**config.mk**
```make
export PLATFORM = ihp-sg13g2
export DESIGN_NAME = spi_frame_decoder
export DESIGN_NICKNAME = d
export VERILOG_FILES = /design/src/rtl/spi_vga_pkg.sv /design/src/rtl/spi_frame_decoder_byte_timeout.sv /design/src/rtl/spi_frame_decoder.sv
export SDC_FILE = /design/constraint.sdc
export NUM_CORES = 1
export LEC_CHECK = 0
export ABC_AREA = 1
export BUFFER_PORTS_ARGS = -buffer_cell sg13g2_buf_4
export CAP_MARGIN = 10
export CELL_PAD_IN_SITES_DETAIL_PLACEMENT = 0
export CELL_PAD_IN_SITES_GLOBAL_PLACEMENT = 1
export CORE_AREA = 20 20 190 109
export DETAILED_ROUTE_END_ITERATION = 8
export DIE_AREA = 0 0 210 129
export GPL_ROUTABILITY_DRIVEN = 0
export PLACE_DENSITY = 0.7
export SLEW_MARGIN = 20
export SYNTH_ARGS = -nofsm -noshare
export SYNTH_HDL_FRONTEND = slang
export SYNTH_SLANG_ARGS = --single-unit
export TNS_END_PERCENT = 10
```
**constraint.sdc**
```tcl
create_clock -name clk -period 2.1 [get_ports clk]
set_input_delay 0.42 -clock clk [delete_from_list [all_inputs] [get_ports clk]]
set_output_delay 0.42 -clock clk [all_outputs]
set_load 0.05 [all_outputs]
```
**src/rtl/spi_vga_pkg.sv**
```systemverilog
// Shared definitions for the SPI-to-VRAM frame path: decoder state encodings and frame constants.
// FRAME_CHECKSUM_EN adds the trailing checksum state.
package spi_vga_pkg;

    localparam logic [7:0] SYNC_BYTE_DEFAULT = 8'hA5;
    localparam int         HDR_LEN           = 3;

    // Header states occupy encodings 1..HDR_LEN so the payload state follows directly after them.
    typedef enum logic [2:0] {
        ST_IDLE    = 3'd0,
        ST_HDR_HI  = 3'd1,
        ST_HDR_LO  = 3'd2,
        ST_HDR_LEN = 3'(HDR_LEN),
        ST_DATA    = 3'(HDR_LEN + 1)
`ifdef FRAME_CHECKSUM_EN
        ,
        ST_CHK     = 3'(HDR_LEN + 2)
`endif
    } dec_state_t;

endpackage

```
**src/rtl/spi_frame_decoder_byte_timeout.sv**
```systemverilog
// Inter-byte watchdog: counts enabled cycles since the last clear and flags expiry
// once TIMEOUT_CYCLES-1 cycles have elapsed.
module byte_timeout #(
    parameter int TIMEOUT_CYCLES = 50000
) (
    input  logic clk,
    input  logic rst,
    input  logic clear,
    input  logic enable,
    output logic expired
);

    localparam int                CNT_W = (TIMEOUT_CYCLES > 1) ? $clog2(TIMEOUT_CYCLES) : 1;
    localparam logic [CNT_W-1:0] LIMIT = CNT_W'(TIMEOUT_CYCLES - 1);

    logic [CNT_W-1:0] cnt;

    assign expired = enable && (cnt == LIMIT);

    // Saturates at the limit so a stalled consumer never sees the count wrap back to zero.
    always_ff @(posedge clk) begin
        if (rst) begin
            cnt <= '0;
        end else if (clear) begin
            cnt <= '0;
        end else if (enable && !expired) begin
            cnt <= cnt + CNT_W'(1);
        end
    end

endmodule

```
**src/rtl/spi_frame_decoder.sv**
```systemverilog
// Turns the SPI slave byte stream into addressed VRAM write bursts with resync and inter-byte timeout.
// Optional trailing XOR checksum is enabled by defining FRAME_CHECKSUM_EN.
//
// state      | meaning
// ST_IDLE    | hunting for SYNC_BYTE, other bytes dropped
// ST_HDR_HI  | next byte supplies address bits [ADDR_WIDTH-1:8]
// ST_HDR_LO  | next byte supplies address bits [7:0]
// ST_HDR_LEN | next byte supplies payload length (0 = 256)
// ST_DATA    | each byte becomes one VRAM write
// ST_CHK     | next byte is compared against the running XOR
module spi_frame_decoder
    import spi_vga_pkg::*;
#(
    parameter int          ADDR_WIDTH     = 11,
    parameter logic [7:0]  SYNC_BYTE      = SYNC_BYTE_DEFAULT,
    parameter int          TIMEOUT_CYCLES = 50000
) (
    input  logic                  clk,
    input  logic                  rst,
    input  logic [7:0]            rx_data,
    input  logic                  rx_valid,
    output logic                  wr_en,
    output logic [ADDR_WIDTH-1:0] wr_addr,
    output logic [7:0]            wr_data,
    output logic                  busy,
    output logic                  frame_done,
    output logic                  frame_err
);

    dec_state_t            state;
    logic [ADDR_WIDTH-1:0] ptr;
    logic [8:0]            remaining;
    logic                  tmo_expired;
`ifdef FRAME_CHECKSUM_EN
    logic [7:0]            chk_acc;
`endif

    assign busy = (state != ST_IDLE);

    // Clearing while idle keeps the count at zero so every frame starts with a full window.
    byte_timeout #(
        .TIMEOUT_CYCLES(TIMEOUT_CYCLES)
    ) u_timeout (
        .clk    (clk),
        .rst    (rst),
        .clear  (rx_valid || !busy),
        .enable (busy),
        .expired(tmo_expired)
    );

    always_ff @(posedge clk) begin
        if (rst) begin
            state      <= ST_IDLE;
            ptr        <= '0;
            remaining  <= '0;
            wr_en      <= 1'b0;
            wr_addr    <= '0;
            wr_data    <= '0;
            frame_done <= 1'b0;
            frame_err  <= 1'b0;
`ifdef FRAME_CHECKSUM_EN
            chk_acc    <= '0;
`endif
        end else begin
            wr_en      <= 1'b0;
            frame_done <= 1'b0;
            frame_err  <= 1'b0;
            // A byte arriving in the expiry cycle takes priority over the timeout.
            if (rx_valid) begin
                case (state)
                    ST_IDLE: begin
                        if (rx_data == SYNC_BYTE) begin
                            state <= ST_HDR_HI;
                        end
                    end
                    ST_HDR_HI: begin
                        ptr[ADDR_WIDTH-1:8] <= rx_data[ADDR_WIDTH-9:0];
`ifdef FRAME_CHECKSUM_EN
                        chk_acc <= rx_data;
`endif
                        state <= ST_HDR_LO;
                    end
                    ST_HDR_LO: begin
                        ptr[7:0] <= rx_data;
`ifdef FRAME_CHECKSUM_EN
                        chk_acc <= chk_acc ^ rx_data;
`endif
                        state <= ST_HDR_LEN;
                    end
                    ST_HDR_LEN: begin
                        remaining <= (rx_data == 8'd0) ? 9'd256 : {1'b0, rx_data};
`ifdef FRAME_CHECKSUM_EN
                        chk_acc <= chk_acc ^ rx_data;
`endif
                        state <= ST_DATA;
                    end
                    ST_DATA: begin
                        wr_en     <= 1'b1;
                        wr_addr   <= ptr;
                        wr_data   <= rx_data;
                        ptr       <= ptr + ADDR_WIDTH'(1);
                        remaining <= remaining - 9'd1;
`ifdef FRAME_CHECKSUM_EN
                        chk_acc <= chk_acc ^ rx_data;
                        if (remaining == 9'd1) begin
                            state <= ST_CHK;
                        end
`else
                        if (remaining == 9'd1) begin
                            state      <= ST_IDLE;
                            frame_done <= 1'b1;
                        end
`endif
                    end
`ifdef FRAME_CHECKSUM_EN
                    ST_CHK: begin
                        state <= ST_IDLE;
                        if (rx_data == chk_acc) begin
                            frame_done <= 1'b1;
                        end else begin
                            frame_err <= 1'b1;
                        end
                    end
`endif
                    default: begin
                        state <= ST_IDLE;
                    end
                endcase
            end else if (tmo_expired) begin
                state     <= ST_IDLE;
                frame_err <= 1'b1;
            end
        end
    end

endmodule
```
# Word-level counts from Yosys, hierarchy flattened
# Index checks and enable logic that the tools add are counted.
# classes
eq_ne	9
bitwise	2
reduce_logical	21
n_mux	12
add_sub_neg	3
# ops
op	count
9-bit one-hot mux with 2 select lines	1
16-bit by 1-bit adder with 16-bit output, second input constant	1
16-bit == test, second input constant	1
8-bit one-hot mux with 2 select lines	1
3-bit one-hot mux with 5 select lines	1
3-bit two-way mux	4
11-bit by 1-bit adder with 11-bit output, second input constant	1
9-bit by 1-bit == test with 1-bit output, second input constant	1
9-bit two-way mux	1
9-bit by 1-bit subtractor with 9-bit output, second input constant	1
8-bit == test, second input constant	1
8-bit zero test	1
2-bit AND reduction	4
2-bit nonzero test	4
3-bit by 2-bit == test with 1-bit output, second input constant	2
3-bit inequality test, second input constant	2
3-bit one-hot mux with 2 select lines	1
2-bit OR reduction	3
3-bit by 1-bit == test with 1-bit output, second input constant	1
3-bit == test, second input constant	1
3-bit zero test	1
1-bit two-way mux	3
3-bit AND reduction	1
3-bit nonzero test	1
5 further kinds	8
# word_totals
output_inout_bits	23
word_cells	57
register_bits	61
input_bits	11

# Logic depth before layout (Yosys ltp)
# Gate-level depths: netlist (run 1).
# logic_depth
word_depth	4
mapped_depth	10
depth_no_buf	10

# Hierarchy
# A second synthesis (run 1) with hierarchy kept.
# unflattened
hier_cells	374
hier_area_um2	5660.9
# modules_own_cells
mod	instances	cells_per_inst	area_each_um2	seq_area_each_um2
spi_frame_decoder	1	270	4133.2	2204.5
byte_timeout	1	104	1527.7	783.8

# Least setup slack after synthesis (run 1)
# OpenSTA, ideal clock, no wires.
# synth_timing
path_type	reg2reg
from	register state[0]
to	register u_timeout.cnt[7]
t_required_ns	1.971
setup_slack_ns	0.733
path_buffers	1
t_arrival_ns	1.238
setup_time_ns	0.129
path_stages_with_launch	11
synth_period_minus_slack_ns	1.367
cell_sequence	dfrbpq_1 nor2_2 nand2_1 nand4_1 nor3_2 nor2_2 buf_8 nand2_1 nor3_1 nor2_1 nor3_1
# synth_between
elab_chain_cells	4
word_cells_on_any_way	7
cone_classes	reduce/logical (7)
# synth_rtl
item	line	rtl
from (decl)	spi_frame_decoder.sv:30	dec_state_t state;
from (signal assigned)	spi_frame_decoder.sv:53	state <= ST_IDLE;
from (signal assigned)	spi_frame_decoder.sv:73	state <= ST_HDR_HI;
from (signal assigned)	spi_frame_decoder.sv:81	state <= ST_HDR_LO;
3-bit nonzero test (*)	spi_frame_decoder.sv:38	assign busy = (state != ST_IDLE);
via busy	spi_frame_decoder.sv:25	output logic busy,
1-bit zero test / 1-bit logical AND (equally long branches)	spi_frame_decoder.sv:46, spi_frame_decoder_byte_timeout.sv:18	
1-bit logical OR / 1-bit zero test (equally long branches)	spi_frame_decoder.sv:46, spi_frame_decoder_byte_timeout.sv:26	
2-bit OR reduction (no line) / 1-bit logical AND (equally long branches)	-	
to (signal assigned)	spi_frame_decoder_byte_timeout.sv:27	cnt <= cnt + CNT_W'(1);
to (decl)	spi_frame_decoder_byte_timeout.sv:16	logic [CNT_W-1:0] cnt;
# Mark *: on every way through the listed nets, which the timed path passes. The rest lies on a longest branch.
# A chain may end at the register's enable or synchronous reset.

# Worst setup path in the final report (run 1)
# layout_timing
from	register state[0]
to	register u_timeout.cnt[9]
# layout_between
elab_chain_cells	4
word_cells_on_any_way	7
cone_classes	reduce/logical (7)
# layout_rtl
item	line
3-bit nonzero test (*)	spi_frame_decoder.sv:38
1-bit zero test / 1-bit logical AND (equally long branches)	spi_frame_decoder.sv:46, spi_frame_decoder_byte_timeout.sv:18
1-bit logical OR / 1-bit zero test (equally long branches)	spi_frame_decoder.sv:46, spi_frame_decoder_byte_timeout.sv:26
2-bit OR reduction (no line) / 1-bit logical AND (equally long branches)	-
# Mark *: on every way between the ends. The rest lies on a longest branch, timed or not.

==> out/metrics.cfg, run 1 <==
[global_routing]
antenna_found_initial = 0
grt_usage_pct = 5.793
grt_max_degree = 17
first_global_vias = 2841
grt-ovfl-total = 0
grt_pass1_wl_um = 17600

[sta]
drv_fanout = 1
worst_pin_slew_ns = 0.2720
max_slew_margin_pct = 89.15
rsz0062_at_grt = false
fin_setup_tns_ns = 0
drv_slew = 0
fin_skew_ns = 0.02558
max_clock_freq_mhz = 623.4
fin_crit_sh_pct = 76.39
setup_viol_count_final = 0
finalHoldViolations = 0
fin_crit_ns = 1.604

[finish]
fill_cells = 831
antenna_cells = 0
final_net_count = 507
drive_gt1_share_pct = 12.47
fin_cells = 497
design_area_um2 = 7399
area_growth_pct = 29.58
multi_input_area_um2 = 2328
final-seq-area_um2 = 2988
fin_util_pct = 52.51

[drt]
drc = 0
wl_per_cell_um = 22.14
dr.pass1.iters = 4
vias_per_cell = 5.416
postRouteAntennaNets = 0
num_vias = 2692
routed_wl_um = 11000
drt_iter0_drc = 81

[setup_path]
cp_cell_sequence = nor2_2 -> nand2_1 -> nand4_1 -> nor3_2 -> nor2_2 -> buf_1 -> inv_1 -> nor3_1 -> nor2_1 -> nor3_1
crit_path_max_fanout = 8
critPathRequiredTime_ns = 2.26
crit_buf_inv = 2
crit_family = simple AND/OR/NAND/NOR gates
crit_path_end_kind = flop
slowest_delay_ns = 0.23
crit_type = reg2reg
cp.arrival_ns = 1.76
critPathSlowestCell = dfrbpq_1
cp-start-kind = flop

[power]
p_per_area_nw_per_um2 = 433.5
p_switching_w = 0.0004746
power.leakage_nw = 455.0
p_int_w = 0.002733
combPwrFrac_pct = 1.7
ir_worst_vdd_mv = 4.347
clockPowerShare_pct = 49.2
switching_share_pct = 14.80
p_seq_share_pct = 49.1

[logic_synthesis]
yosys.cell_types.count = 28
syn_area_per_cell_um2 = 15.07
synth_warnings = 1
syn_inst = 379
synth_ff_type = dfrbpq_1
ys_seq_elements = 61
syn-cell-area_um2 = 5710
ys_seq_area_share_pct = 52.34

[clock_tree]
cts_tree = done
cts_setup_buffers = 0
cts_buffer_depth = 2
numCtsBuffers = 17
ctsHoldBuffers = 0
cts-resized-gates = 0
clkTransAtPathRegs_ns = 0.03
cts-root-buf = buf_8
clock_sinks = 61
clk_latency_ns = 0.31
cts_htree_levels = 4

[status]
violations = fanout limit
status = finished, violations left

[placed_design]
portBuffers = 33
post_dp_cell_area_um2 = 6633
dp_cells = 477
dp_hpwl_um = 8599

[floorplanning]
die-area_um2 = 27090
core-area_um2 = 14090
fp.dieW_um = 210
start_util_pct = 40.52
die_h_um = 129
io_pins = 34
rows = 22
tap_cells = 0

[job]
maxCapViolCount = 0

[hold_path]
hold_path.class = in2reg

cells by family (layout without fill, tap and decap cells):
family	after synthesis	in the layout	share of synthesized area (%)
AOI/OAI and AO/OA	111	111	18.27
xor gates and xnor gates	10	10	2.542
and+or+nand+nor	135	135	19.96
buffers and inverters	61	119	6.768
DFF	61	61	52.34
other	1	61	0.1271
state kept, by name (all words and copies together) (netlist names):
register,count
frame_done,1
wr_data,8
wr_en,1
frame_err,1
ptr,11
remaining,9
state,3
u_timeout.cnt,16
wr_addr,11
stage by stage:
step / hold WS, ns / setup slack, ns / total power, W
finish: 0.2672 / 0.4958 / 0.003208
detailed placement: 0.2799 / 0.4860 / 0.001642
CTS: 0.2621 / 0.4826 / 0.003233
floorplan: 0.2646 / 0.7328 / 0.001617
global placement: 0.2777 / 0.5394 / 0.001641
global route: 0.2002 / 0.2969 / 0.003309
cells in the mapped netlist, types with 4 or more instances:
| master | number | area, um^2 |
|---|---|---|
| a21oi_1 | 54 | 489.9 |
| buf_1 | 11 | 79.83 |
| dfrbpq_1 | 61 | 2988 |
| xnor2_1 | 8 | 116.1 |
| nor2_1 | 35 | 254.0 |
| nor3_1 | 18 | 163.3 |
| nand4_1 | 5 | 54.43 |
| a221oi_1 | 4 | 58.06 |
| nand3_1 | 10 | 90.72 |
| o21ai_1 | 48 | 435.5 |
| inv_1 | 46 | 250.4 |
| nor2_2 | 7 | 76.20 |
| nor2b_1 | 6 | 54.43 |
| nand2_1 | 42 | 304.8 |
worst reg2reg max path: stages (launching register included):
cell      delay [ns]
dfrbpq_1        0.23
nor2_2          0.11
nand2_1         0.17
nand4_1         0.10
nor3_2          0.06
nor2_2          0.13
buf_1           0.17
inv_1           0.17
nor3_1          0.19
nor2_1          0.07
nor3_1          0.09
cell usage in the layout, fill, tap and decap left out:
cell,instances
a221oi_1,4
nand2b_1,2
dfrbpq_1,61
nor3_1,18
nor3_2,2
nand4_1,5
xor2_1,2
nor2b_1,6
nor2_2,7
nand2_1,42
nand3_1,10
nor4_1,2
tiehi,61
buf_1,20
buf_4,33
a22oi_1,2
nand3b_1,1
buf_8,1
xnor2_1,8
a21oi_1,54
or4_1,1
and2_1,1
nor2_1,35
a21o_1,3
inv_1,49
buf_16,16
o21ai_1,48
nand2_2,3
final cells by class:
type	count	area share, %
flip-flops and latches	61	40.39
multi-input cells	256	31.46
clock buffers	17	10.13
repair buffers	53	8.436
tie cells	61	5.983
inverters	46	3.384
clock inverters	3	0.2207
power groups by stage:
stage	registers (W)	logic (W)	clock network, W
floorplan	0.00159	0.0000283	0
global placement	0.00159	0.0000529	0
detailed placement	0.00159	0.0000535	0
CTS	0.00157	0.0000537	0.00160
global route	0.00157	0.0000625	0.00167
finish	0.00157	0.0000551	0.00158
routing by layer:
layer / global-route usage [%] / wire length [um] / vias up
Metal2: 14.20 / 5872 / 1169
Metal5: 0 / 6 / -
Metal4: 0 / 76 / 2
Metal3: 9.598 / 5047 / 24
Metal1: - / - / 1497
path summary, 6_finish.rpt:
kind                         start  cells past startpoint               end  slack, ns
hold reg to reg   u_timeout.cnt[1]                      2  u_timeout.cnt[1]       0.29
setup reg to reg          state[0]                     10  u_timeout.cnt[9]       0.50
hold / removal                 rst                      2            ptr[1]       0.27
setup / recovery          state[0]                     10  u_timeout.cnt[9]       0.50
Note: power is estimated with default switching activity, not from simulation.
==> run 2: changes to the inputs <==
- ABC_AREA: 1 -> 0
- CORE_AREA: 20 20 190 109 -> 20 20 195 111
- DIE_AREA: 0 0 210 129 -> 0 0 215 131
- PLACE_DENSITY: 0.7 -> 0.72
- clock period: 2.1 -> 1.31 ns (I/O delays scaled with it)
==> run 2 against run 1 <==
  * The flow still finishes with violations (fanout limit)
  * Cell area up 7.4%
  * Worst setup slack worse by 0.37 ns
  * Worst hold slack worse by 0.13 ns
  * Via count up 12%
  * Cell count up 7.6%
==> out/metrics.cfg, run 2 <==
[finish]
fill_cells = 888  ; +6.9%
multi_input_area_um2 = 2767  ; +19%
area_growth_pct = 32.13
layout_common_cells = dfrbpq_1, tiehi, nand2_1, a21oi_1, buf_1
antenna_cells = 0  ; unchanged
final-seq-area_um2 = 2988  ; unchanged
final_net_count = 545  ; +7.5%
top_regs = u_timeout.cnt: 16 flops, ptr: 11 flops, wr_addr: 11 flops
regMostFlops = u_timeout.cnt
largest_reg_flops = 16  ; unchanged
drive_gt1_share_pct = 13.08  ; +0.61 points

[sta]
fin_crit_ns = 1.188  ; -0.4159 ns
hold_slack_ns = 0.1367  ; -0.1305 ns
max_slew_margin_pct = 89.03  ; -0.12 points
worst_pin_slew_ns = 0.2750  ; +0.002991 ns
fin_crit_sh_pct = 90.71  ; +14 points
setup_viol_count_final = 0  ; unchanged
rsz0062_at_grt = false
finalHoldViolations = 0  ; unchanged
drv_slew = 0  ; unchanged
fin_setup_tns_ns = 0  ; unchanged
max_clock_freq_mhz = 841.5  ; +35%
fin_skew_ns = 0.01232  ; -0.01325 ns
drv_fanout = 1  ; unchanged

[clock_tree]
cts_tree = done
cts_htree_levels = 4  ; unchanged
cts-root-buf = buf_8
clk_latency_ns = 0.30  ; about the same
cts_buffer_depth = 2  ; unchanged
clock_sinks = 61  ; unchanged
clkTransAtPathRegs_ns = 0.03  ; about the same
numCtsBuffers = 17  ; unchanged

[logic_synthesis]
yosysMostFrequentCell = dfrbpq_1
ys_seq_area_share_pct = 49.69  ; -2.7 points
syn-cell-area_um2 = 6015  ; +5.3%
synth_top_area_share_pct = 49.69  ; -2.7 points
syn_inst = 392  ; +3.4%
yosysTopAreaCell = dfrbpq_1
synth.area.top_cells = dfrbpq_1, a21oi_1, nand2_1, o21ai_1, nor2_1
ys_seq_elements = 61  ; unchanged
syn_area_per_cell_um2 = 15.34  ; +1.8%
synth_ff_type = dfrbpq_1
synth_warnings = 1  ; unchanged
synthTopCellsByCount = dfrbpq_1, nand2_1, a21oi_1
yosys.cell_types.count = 32  ; +14%

[setup_path]
crit_path_max_fanout = 7  ; -1
crit_type = reg2reg
critPathRequiredTime_ns = 1.49  ; -0.77 ns
crit_path_end_kind = flop
cp-start-kind = flop
cp.arrival_ns = 1.37  ; -0.39 ns

[floorplanning]
core-area_um2 = 15190  ; +7.8%
fp.dieW_um = 215  ; +2.4%
start_util_pct = 39.60  ; -0.93 points
rows = 23  ; +4.5%
io_pins = 34  ; unchanged
tap_cells = 0  ; unchanged
die_h_um = 131  ; +1.6%
die-area_um2 = 28170  ; +4.0%

[power]
clockPowerShare_pct = 49.3  ; about the same
power_w = 0.005150  ; +61%
ir_worst_vdd_mv = 7.402  ; +70%
combPwrFrac_pct = 1.7  ; about the same
power.leakage_nw = 493.7  ; +8.5%
switching_share_pct = 14.96  ; +0.16 points
p_switching_w = 0.0007703  ; +62%
p_per_area_nw_per_um2 = 648.1  ; +49%
p_int_w = 0.004379  ; +60%
p_seq_share_pct = 49.0  ; about the same

[global_routing]
grt_pass1_wl_um = 19080  ; +8.4%
grt-ovfl-total = 0  ; unchanged
grt_usage_pct = 5.978  ; +0.18 points
grt_max_degree = 17  ; unchanged
antenna_found_initial = 0  ; unchanged
first_global_vias = 3105  ; +9.3%

[placed_design]
portBuffers = 33  ; unchanged
dp_hpwl_um = 9182  ; +6.8%

[drt]
postRouteAntennaNets = 0  ; unchanged
num_vias = 3003  ; +12%
routed_wl_um = 11940  ; +8.5%
vias_per_cell = 5.613  ; +3.6%
drc = 0  ; unchanged
dr.pass1.iters = 4  ; unchanged
wl_per_cell_um = 22.31  ; +0.79%
drt_iter0_drc = 152  ; +88%

[job]
maxCapViolCount = 0  ; unchanged

[status]
status = finished, violations left
violations = fanout limit

[hold_path]
hold_path.class = in2reg

[run 2: path summary, 6_finish.rpt]
check | start | cells after the start | slack [ns] | end
min | rx_valid | 2 | 0.14 | frame_err
min reg2reg | wr_addr[10] | 2 | 0.30 | wr_addr[10]
max reg2reg | state[1] | 7 | 0.12 | ptr[5]
max | state[1] | 7 | 0.12 | ptr[5]
[run 2: cells by family (layout without fill, tap and decap cells)]
group           count (synthesis)  count (layout)  synth area share (%)
buf+inv                        35             118                 4.193
simple gates                  179             179                 26.43
flops                          61              61                 49.69
xor+xnor                       12              12                 2.896
other cells                     1              61                0.1207
compound gates                104             104                 16.68
[run 2: repair_timing]
item                                    in CTS  in global routing
gates resized for setup                      0                  1
hold buffers                                 0                  0
setup buffers                                0                  2
endpoints found under the setup margin       0                  3
[run 2: layer usage]
metal	GRT usage, %	share of wire [%]	routed length [um]	up-vias
Metal1	-	-	-	1637
Metal2	13.91	51	6069	1324
Metal3	10.34	47	5561	38
Metal4	0	2.1	248	4
Metal5	0	0.48	57	-
[run 2: per-stage QoR]
step | area, um^2 | utilization [%] | worst slack, ns | cells
floorplan | 6450 | - | 0.1501 | 452
global placement | 7167 | 47.18 | 0.1077 | 513
detailed placement | 7167 | 47.18 | 0.1178 | 513
CTS | 7933 | 52.22 | 0.02006 | 533
global route | 7947 | 52.32 | 0.006667 | 535
finish | 7947 | 52.32 | 0.1217 | 535
[run 2: cell type report]
class / count / share of cell area (%)
sequential: 61 / 37.60
timing repair buffer: 86 / 11.55
tie: 61 / 5.571
clock inverter: 3 / 0.2055
inverter: 12 / 0.8219
multi-input combinational: 295 / 34.82
clock buffer: 17 / 9.429
[run 2: power groups by stage]
stage | clock (W) | sequential [W] | combinational, W
2_1_floorplan | 0 | 0.00255 | 0.0000466
3_3_place_gp | 0 | 0.00255 | 0.0000859
3_5_place_dp | 0 | 0.00255 | 0.0000853
4_1_cts | 0.00259 | 0.00252 | 0.0000854
5_1_grt | 0.00267 | 0.00252 | 0.0000982
6_report | 0.00254 | 0.00252 | 0.0000875
[run 2: worst max-delay path, stage by stage (launching register included)]
cell and delay, ns:
dfrbpq_1 0.22, buf_1 0.17, xnor2_1 0.11, nor3_2 0.24
buf_1 0.14, o21ai_1 0.05, a22oi_1 0.10, nor2_1 0.04
